--- config.mk ---
export PLATFORM = asap7
export DESIGN_NAME = tl_ul_inflight_monitor
export DESIGN_NICKNAME = d
export VERILOG_FILES = /design/src/rtl/tl_ul_inflight_monitor.sv
export SDC_FILE = /design/constraint.sdc
export NUM_CORES = 1
export LEC_CHECK = 0
export BUFFER_PORTS_ARGS = -buffer_cell BUFx2_ASAP7_75t_R
export CAP_MARGIN = 25
export CORE_AREA = 1 1 13.5 13.7
export CORNER = TC
export CTS_BUF_LIST = BUFx8_ASAP7_75t_R
export DETAILED_ROUTE_END_ITERATION = 7
export DIE_AREA = 0 0 14.5 14.7
export PLACE_DENSITY = 0.64
export REMOVE_ABC_BUFFERS = 1
export SYNTH_ARGS = -nofsm -noshare
export SYNTH_HDL_FRONTEND = slang
export SYNTH_SLANG_ARGS = --single-unit
--- constraint.sdc ---
# times in ps, capacitances in fF
create_clock -name clock -period 575 [get_ports clock]
set_clock_uncertainty 20 [all_clocks]
set_input_delay 57.5 -clock clock [delete_from_list [all_inputs] [get_ports clock]]
set_output_delay 57.5 -clock clock [all_outputs]
set_load 2 [all_outputs]
--- src/rtl/tl_ul_inflight_monitor.sv ---
// TileLink-UL in-flight monitor for one A/D channel pair.
// Checks per-beat legality, held-valid stability and per-source request/response
// pairing. Violations are reported one cycle after the offending edge as a pulse
// plus a 4-bit code (lowest code wins), and latched into a sticky flag.
// Optional per-source timeout checking is enabled by defining TL_UL_MONITOR_TIMEOUT_EN.
module tl_ul_inflight_monitor #(
  parameter int SOURCE_BITS    = 2,
  parameter int ADDR_BITS      = 32,
  parameter int DATA_BYTES     = 4,
  parameter int SIZE_BITS      = 2,
  parameter int TIMEOUT_CYCLES = 1024
) (
  input  logic                   clock,
  input  logic                   reset,
  input  logic                   a_valid,
  input  logic                   a_ready,
  input  logic [2:0]             a_opcode,
  input  logic [SIZE_BITS-1:0]   a_size,
  input  logic [SOURCE_BITS-1:0] a_source,
  input  logic [ADDR_BITS-1:0]   a_address,
  input  logic [DATA_BYTES-1:0]  a_mask,
  input  logic                   d_valid,
  input  logic                   d_ready,
  input  logic [2:0]             d_opcode,
  input  logic [SIZE_BITS-1:0]   d_size,
  input  logic [SOURCE_BITS-1:0] d_source,
  input  logic                   d_denied,
  output logic                   err_pulse,
  output logic [3:0]             err_code,
  output logic                   err_sticky,
  output logic [SOURCE_BITS:0]   inflight_cnt
);

  localparam int NSRC       = 1 << SOURCE_BITS;
  localparam int LOG2_BYTES = $clog2(DATA_BYTES);

  localparam logic [2:0] OP_PUT_FULL    = 3'd0;
  localparam logic [2:0] OP_PUT_PARTIAL = 3'd1;
  localparam logic [2:0] OP_GET         = 3'd4;
  localparam logic [2:0] OP_ACK         = 3'd0;
  localparam logic [2:0] OP_ACK_DATA    = 3'd1;

  logic a_fire, d_fire;
  assign a_fire = a_valid & a_ready;
  assign d_fire = d_valid & d_ready;

  // Per-source table
  logic [NSRC-1:0]      busy_q, busy_n;
  logic                 exp_data_q [NSRC];
  logic [SIZE_BITS-1:0] size_tab_q [NSRC];

  // Stability snapshots of the previous cycle's stalled beats
  logic                   a_hold_q;
  logic [2:0]             a_opcode_q;
  logic [SIZE_BITS-1:0]   a_size_q;
  logic [SOURCE_BITS-1:0] a_source_q;
  logic [ADDR_BITS-1:0]   a_address_q;
  logic [DATA_BYTES-1:0]  a_mask_q;
  logic                   d_hold_q;
  logic [2:0]             d_opcode_q;
  logic [SIZE_BITS-1:0]   d_size_q;
  logic [SOURCE_BITS-1:0] d_source_q;
  logic                   d_denied_q;

  logic op_bad, size_bad, addr_bad, mask_bad;
  logic a_unstable, d_unstable;
  logic a_dup, d_orphan, d_op_bad, d_size_bad;
  logic timeout_hit;
  logic a_set;
  logic is_put;
  logic mask_out;
  logic in_win;
  logic [3:0] code;

  // A-channel per-beat legality: opcode, size, alignment and lane window
  always_comb begin
    // NOTE: every combinational output gets a default first so no path leaves it unassigned, which would infer a latch.
    addr_bad = 1'b0;
    mask_out = 1'b0;
    in_win   = 1'b1;
    is_put   = (a_opcode == OP_PUT_FULL) || (a_opcode == OP_PUT_PARTIAL);
    op_bad   = a_valid && !(is_put || a_opcode == OP_GET);
    size_bad = a_valid && (int'(a_size) > LOG2_BYTES);
    for (int i = 0; i < ADDR_BITS; i++) begin
      if (i < int'(a_size) && a_address[i]) addr_bad = 1'b1;
    end
    addr_bad = a_valid && addr_bad;
    // A lane is in the window when its index matches the address in every bit at or above a_size.
    for (int j = 0; j < DATA_BYTES; j++) begin
      in_win = 1'b1;
      for (int b = 0; b < LOG2_BYTES; b++) begin
        if (b >= int'(a_size) && (((j >> b) & 1) != int'(a_address[b]))) in_win = 1'b0;
      end
      if (a_mask[j] && !in_win) mask_out = 1'b1;
    end
    mask_bad = a_valid && is_put && ((a_mask == '0) || mask_out);
  end

  // Held-valid stability and request/response pairing checks
  always_comb begin
    a_unstable = a_hold_q && (!a_valid || a_opcode != a_opcode_q || a_size != a_size_q ||
                              a_source != a_source_q || a_address != a_address_q ||
                              a_mask != a_mask_q);
    d_unstable = d_hold_q && (!d_valid || d_opcode != d_opcode_q || d_size != d_size_q ||
                              d_source != d_source_q || d_denied != d_denied_q);
    // A busy source may be reissued only if its response retires on the same edge.
    a_dup      = a_fire && busy_q[a_source] && !(d_fire && d_source == a_source);
    d_orphan   = d_fire && !busy_q[d_source];
    d_op_bad   = d_fire && (d_opcode != (exp_data_q[d_source] ? OP_ACK_DATA : OP_ACK));
    d_size_bad = d_fire && (d_size != size_tab_q[d_source]);
    a_set      = a_fire && !(op_bad || size_bad || addr_bad || mask_bad);
  end

  // Priority encode: lowest violation code wins
  always_comb begin
    code = 4'd0;
    if      (op_bad)      code = 4'd1;
    else if (size_bad)    code = 4'd2;
    else if (addr_bad)    code = 4'd3;
    else if (mask_bad)    code = 4'd4;
    else if (a_unstable)  code = 4'd5;
    else if (d_unstable)  code = 4'd6;
    else if (a_dup)       code = 4'd7;
    else if (d_orphan)    code = 4'd8;
    else if (d_op_bad)    code = 4'd9;
    else if (d_size_bad)  code = 4'd10;
    else if (timeout_hit) code = 4'd11;
  end

  // Next busy vector: retire first, then set, so same-source reuse nets to busy
  always_comb begin
    busy_n = busy_q;
    if (d_fire) busy_n[d_source] = 1'b0;
    if (a_set)  busy_n[a_source] = 1'b1;
  end

  // Busy bits, stability snapshots and error outputs
  always_ff @(posedge clock) begin
    if (reset) begin
      busy_q      <= '0;
      a_hold_q    <= 1'b0;
      a_opcode_q  <= '0;
      a_size_q    <= '0;
      a_source_q  <= '0;
      a_address_q <= '0;
      a_mask_q    <= '0;
      d_hold_q    <= 1'b0;
      d_opcode_q  <= '0;
      d_size_q    <= '0;
      d_source_q  <= '0;
      d_denied_q  <= 1'b0;
      err_pulse   <= 1'b0;
      err_code    <= 4'd0;
      err_sticky  <= 1'b0;
    end else begin
      // NOTE: state registers use non-blocking assignment so every flop samples pre-edge values.
      busy_q      <= busy_n;
      a_hold_q    <= a_valid & ~a_ready;
      a_opcode_q  <= a_opcode;
      a_size_q    <= a_size;
      a_source_q  <= a_source;
      a_address_q <= a_address;
      a_mask_q    <= a_mask;
      d_hold_q    <= d_valid & ~d_ready;
      d_opcode_q  <= d_opcode;
      d_size_q    <= d_size;
      d_source_q  <= d_source;
      d_denied_q  <= d_denied;
      err_pulse   <= (code != 4'd0);
      err_code    <= code;
      err_sticky  <= err_sticky | (code != 4'd0);
    end
  end

  // Record expected response opcode and size for each accepted request
  always_ff @(posedge clock) begin
    // NOTE: the payload table has no reset; entries are only read while busy, and busy is reset.
    if (a_set) begin
      exp_data_q[a_source] <= (a_opcode == OP_GET);
      size_tab_q[a_source] <= a_size;
    end
  end

  // Outstanding-source count
  always_comb begin
    inflight_cnt = '0;
    for (int i = 0; i < NSRC; i++) begin
      inflight_cnt = inflight_cnt + (SOURCE_BITS+1)'(busy_q[i]);
    end
  end

`ifdef TL_UL_MONITOR_TIMEOUT_EN
  localparam int AGE_W = $clog2(TIMEOUT_CYCLES + 1);

  logic [AGE_W-1:0] age_q [NSRC];
  logic [NSRC-1:0]  hit_vec;

  // A source times out on the cycle its age would step onto TIMEOUT_CYCLES; saturation makes it once per transaction.
  always_comb begin
    for (int s = 0; s < NSRC; s++) begin
      hit_vec[s] = busy_q[s] && (age_q[s] == AGE_W'(TIMEOUT_CYCLES - 1)) &&
                   !(d_fire && int'(d_source) == s) && !(a_set && int'(a_source) == s);
    end
    timeout_hit = |hit_vec;
  end

  // Per-source age counters: zero on issue or retire, count while busy, saturate
  always_ff @(posedge clock) begin
    for (int s = 0; s < NSRC; s++) begin
      if (reset) begin
        age_q[s] <= '0;
      end else if ((a_set && int'(a_source) == s) || (d_fire && int'(d_source) == s)) begin
        age_q[s] <= '0;
      end else if (busy_q[s] && age_q[s] != AGE_W'(TIMEOUT_CYCLES)) begin
        age_q[s] <= age_q[s] + 1'b1;
      end
    end
  end
`else
  // Timeout checking compiled out; never true for any legal TIMEOUT_CYCLES.
  assign timeout_hit = (TIMEOUT_CYCLES < 0);
`endif

endmodule

==> results of run 1 <==
[state kept, by name, summed over array words and instances, names as in the netlist, 2 cells and up]
register,flops
d_source_q,2
size_tab_q,8
a_address_q,32
busy_q,4
d_size_q,2
d_opcode_q,3
err_code,4
a_size_q,2
exp_data_q,4
a_opcode_q,3
a_mask_q,4
a_source_q,2
[layer usage]
layer  wire length, um  share of wire
M2                 402           0.42
M3                 408           0.43
M4                  68          0.071
M5                  75          0.079
M6                   0              0
M7                   0              0
[worst max-delay path: cells and delay by family (launching register included)]
family | cells | cell delay [ps]
DFF | 1 | 70
buffers and inverters | 1 | 21
and+or+nand+nor | 1 | 27
xor gates and xnor gates | 1 | 38
adders and majority gates | 1 | 87
[worst min path at each step]
| stage | slack [ps] | start | endpoint | depth (start not counted) |
|---|---|---|---|---|
| detailed placement | 45 | size_tab_q[3][0] | size_tab_q[3][0] | 2 |
| CTS | 5 | a_address[11] | a_address_q[11] | 2 |
| finish | 5 | a_address[22] | a_address_q[22] | 2 |
| global placement | 45 | exp_data_q[1] | exp_data_q[1] | 2 |
| floorplan | 32 | reset | busy_q[0] | 1 |
| global route | 2 | a_address[11] | a_address_q[11] | 2 |
[through the flow]
stage               total power (uW)  std cells  hold WS [ps]  setup WS (ps)
finish                           368        534          5.26            200
global route                     380        534          2.17            184
CTS                              371        534          5.01            197
detailed placement               258        522          45.1            182
global placement                 257        522          44.9            184
floorplan                        239        365          32.2            224
[cell type report]
cell class / instances / area, sq um
fill: 768 / 93.9
tap: 92 / 2.68
inverter: 32 / 1.41
clock inverter: 1 / 0.0437
timing repair buffer: 65 / 4.74
multi-input combinational: 258 / 28.4
clock buffer: 11 / 1.92
sequential: 75 / 21.9
[cells by family after synthesis]
family	count (synthesis)	synth area share
adder cells (fa/ha/maj)	1	0.00385
flip-flops	75	0.413
XOR/XNOR	47	0.143
buffers and inverters	49	0.0520
AO/OA/AOI/OAI	72	0.152
AND/OR/NAND/NOR	138	0.237
[power groups by stage]
stage / Combinational (uW) / Clock [uW] / Sequential (uW)
floorplan: 57.1 / 0 / 182
global placement: 74.5 / 0 / 183
detailed placement: 75.1 / 0 / 183
CTS: 75.4 / 117 / 179
global route: 78.9 / 122 / 179
finish: 75.0 / 115 / 179
[cells in the mapped netlist (all sizes together)]
cell,n,share of area
AO31,2,0.0088
OA211,7,0.015
AND3,7,0.012
AND5,4,0.0088
XOR2,9,0.027
OR3,6,0.0099
DFFHQN,75,0.41
AO22,5,0.012
NAND2,22,0.036
AOI21,5,0.011
OA21,19,0.037
INV,32,0.026
XNOR2,38,0.12
OR4,14,0.027
OAI21,3,0.0066
NOR2,10,0.017
AO21,23,0.038
AOI211,1,0.0033
OR5,5,0.011
BUF,17,0.026
FA,1,0.0039
OR2,4,0.0066
AND4,1,0.0019
AO221,4,0.011
AND2,65,0.11
OAI22,3,0.0083
==> results.json, run 1 <==
{
  "status": "finished, final reports clean",
  "cts-hold-fix-buffers": 0,
  "clockBufferDepth": 2,
  "gr-usage-m4": 0.0235,
  "ys_warn_count": 1,
  "synth_seq_area_share": 0.413,
  "avgSynthCellArea_sq_um": 0.139,
  "grt_pass1_vias": 3299,
  "p_leak_uw": 0.0490,
  "setup_viol": 0,
  "place.detailed.hpwl_um": 757,
  "antennaDiodeCount": 0,
  "dr.pass1.iters": 3,
  "gp_congestion": 0.513,
  "ys_seq_elements": 75,
  "cts_root_buf": "BUFx8",
  "slew_headroom": 0.364,
  "coreArea_sq_um": 155,
  "slew_violations": 0,
  "layout_commonest_cell": "DFFHQNx1",
  "fin_nets": 499,
  "final_hold_viol_count": 0,
  "rows": 46,
  "wirelength_um": 953,
  "post_drt_wl_per_cell_um": 1.78,
  "fin_crit_sh": 0.653,
  "combPwrFrac": 0.204,
  "clkTransAtPathRegs_ps": 15,
  "cp.required_ps": 498,
  "worstMarginPinSlew_ps": 203,
  "dr_total_vias": 3345,
  "via_per_inst": 6.26,
  "buffer_ports.inserted": 65,
  "die_area_sq_um": 213,
  "arrival_ps": 298,
  "top_usage_layer": "M2",
  "clk_latency_ps": 54,
  "rrSetupSlack_ps": 214,
  "min_period_ps": 375,
  "drive_gt1_frac": 0.498,
  "grt_max_degree": 59,
  "maxCapViolCount": 0,
  "crit_path_max_fanout": 4,
  "grt_pass1_wl_um": 1550,
  "grtUsagem3": 0.101,
  "dieHeight_um": 14.7,
  "pwr-share-seq": 0.485,
  "rsz0062_at_grt": "false",
  "p_int_uw": 281,
  "grt_overflow": 0,
  "worstSetupPathType": "flop to output port",
  "timing.rr.start": "a_address_q[14]",
  "critical_path.endpoint_type": "output port",
  "cpPeakStageDelay_ps": 87,
  "layout_common_cells": "DFFHQNx1, AND2x2, BUFx2",
  "r2r_cells": 8,
  "setup-tns-final_ps": 0,
  "final_area_sq_um": 61.1,
  "drc": 0,
  "initial_core_util": 0.342,
  "io_pins": 66,
  "regToRegEndpoint": "err_sticky",
  "swShare": 0.237,
  "cts_max_level": 3,
  "netlist_area_sq_um": 53.0,
  "slowest_stage": "FAx1",
  "drt_iter0_drc": 90,
  "crit_chain": "FAx1, NAND2x1, XNOR2x2, BUFx2",
  "final_core_util": 0.394,
  "synth_cell_type_count": 31,
  "max_clock_freq_mhz": 2660,
  "cts.sinks": 75,
  "vdd_drop_max_uv": 1260,
  "cts_resized": 0,
  "tritoncts": "built",
  "place_area_sq_um": 59.1,
  "critPathLaunchType": "flop",
  "cts_buffers": 9,
  "postCtsSetupBuffers": 0,
  "dieWidth_um": 14.5,
  "grt_util_all_layers": 0.0582,
  "power.switching_uw": 87.2,
  "use_m2": 0.129,
  "critPathLaunch": "busy_q[3]",
  "drtAntennaViolNets": 0,
  "syn_inst": 382,
  "clkPwrFrac": 0.312,
  "cellPowerDensity_nw_per_um2": 6030,
  "crit_end": "inflight_cnt[1]",
  "area_delta_synth_final_pct": 15.2,
  "hold_class": "input pin to flop"
}
No activity file was read; power rests on OpenSTA's default activity.
==> run 2, diff against run 1 <==
==> constraint.sdc (replaced) <==
# times in ps, capacitances in fF
create_clock -name clock -period 390 [get_ports clock]
set_clock_uncertainty 20 [all_clocks]
set_input_delay 39 -clock clock [delete_from_list [all_inputs] [get_ports clock]]
set_output_delay 39 -clock clock [all_outputs]
set_load 2 [all_outputs]
==> run 2 against run 1 <==
  * Sequential share of layout area down 2.2 points
  * Via count up 4.3%
  * Die area unchanged
  * Flip-flop and latch count unchanged
  * Register-to-register slack worse by 180 ps
  * Worst hold slack worse by 2.8 ps
  * First-iteration DRC count down 53%
  * Cell count up 10%
  * Wire length up 0.84%
  * Largest cell class unchanged
==> results.json, run 2 (synthesis gave the netlist of run 1 again) <==
{
  "cp.required_ps": 331,
  "layout_common_cells": "BUFx2, DFFHQNx1, AND2x2",
  "hold_slack_ps": 2.46,
  "cts-hold-fix-buffers": 49,
  "cellPowerDensity_nw_per_um2": 8410,
  "drive_gt1_frac": 0.554,
  "slew_headroom": 0.723,
  "grt_pass1_vias": 3565,
  "antennaDiodeCount": 0,
  "dieHeight_um": 14.7,
  "stdcell_count": 590,
  "buffer_ports.inserted": 65,
  "postCtsSetupBuffers": 0,
  "cts_buffers": 9,
  "crit_chain": "FAx1, NAND2x1, XNOR2x2, BUFx2",
  "area_delta_synth_final_pct": 22.6,
  "grt_overflow": 0,
  "arrival_ps": 300,
  "max_clock_freq_mhz": 2790,
  "min_period_ps": 359,
  "cts_resized": 0,
  "post_drt_wl_per_cell_um": 1.63,
  "vdd_drop_max_uv": 1860,
  "worstMarginPinSlew_ps": 88.5,
  "maxCapViolCount": 0,
  "final_core_util": 0.419,
  "drc": 0,
  "p_leak_uw": 0.0527,
  "place.detailed.hpwl_um": 755,
  "die_area_sq_um": 213,
  "largest_reg_flops": 32,
  "critical_path.endpoint_type": "output port",
  "final_hold_viol_count": 0,
  "setup-tns-final_ps": 0,
  "clkTransAtPathRegs_ps": 16,
  "initial_core_util": 0.342,
  "dieWidth_um": 14.5,
  "fin_ws_ps": 31.3,
  "cts_root_buf": "BUFx8",
  "coreArea_sq_um": 155,
  "rsz0062_at_grt": "false",
  "placed_cells": 525,
  "dp_slack_ps": 23.3,
  "tritoncts": "built",
  "status": "finished, final reports clean",
  "wirelength_um": 961,
  "layout_commonest_cell": "BUFx2",
  "dr_total_vias": 3489,
  "clockBufferDepth": 2,
  "drt_iter0_drc": 42,
  "worstSetupPathType": "flop to output port",
  "top_register": "a_address_q",
  "fin_nets": 551,
  "grt_max_degree": 39,
  "cpPeakStageDelay_ps": 87,
  "reg.largest.list": "a_address_q (32), size_tab_q (8)",
  "clk_latency_ps": 54,
  "via_per_inst": 5.91,
  "grt_pass1_wl_um": 1580,
  "io_pins": 66,
  "grt_util_all_layers": 0.0583,
  "rows": 46,
  "cts.sinks": 75,
  "dr.pass1.iters": 3,
  "crit_path_max_fanout": 4,
  "setup_viol": 0,
  "critPathLaunchType": "flop",
  "slowest_stage": "FAx1",
  "hold_class": "input pin to flop",
  "rrSetupSlack_ps": 32,
  "fin_crit_sh": 0.920,
  "cts_max_level": 3,
  "slew_violations": 0,
  "drtAntennaViolNets": 0,
  "gp_congestion": 0.526
}
-- run 2: stage by stage --
step / instance area (sq um) / total power, uW
after CTS: 65.0 / 551
after global routing: 65.0 / 564
after floorplan: 51.7 / 353
after global placement: 59.4 / 380
final: 65.0 / 547
after detailed placement: 59.4 / 381
-- run 2: layout make-up --
cell class	instances	area, sq um
inverter	32	1.41
timing repair buffer	117	8.63
tap	92	2.68
multi-input combinational	258	28.4
fill	773	89.9
clock inverter	7	0.423
sequential	75	21.9
clock buffer	9	1.57
-- run 2: worst paths after layout --
kind	start	endpoint	cells past startpoint
setup / recovery	busy_q[3]	inflight_cnt[1]	4
hold / removal	a_address[0]	a_address_q[0]	2
setup reg to reg	a_address_q[14]	err_sticky	8
hold reg to reg	size_tab_q[3][1]	size_tab_q[3][1]	2
-- run 2: per-layer routing --
layer	GRT usage	vias to the layer above	wire (um)
M1	-	1483	-
M2	0.127	1840	412
M3	0.110	119	441
M4	0.0227	47	55
M5	0.0258	0	51
M6	0	0	0
M7	0	-	0
-- run 2: critical path: cells and delay by family (launching register included) --
family,cells,cell delay (ps)
XOR/XNOR,1,38
adder cells (fa/ha/maj),1,87
buffers and inverters,1,21
flip-flops,1,72
AND/OR/NAND/NOR,1,27
-- run 2: report_power, final --
| part | internal (uW) | switching (uW) |
|---|---|---|
| clock network | 83.2 | 81.4 |
| registers | 252 | 11.4 |
| logic | 73.4 | 45.7 |
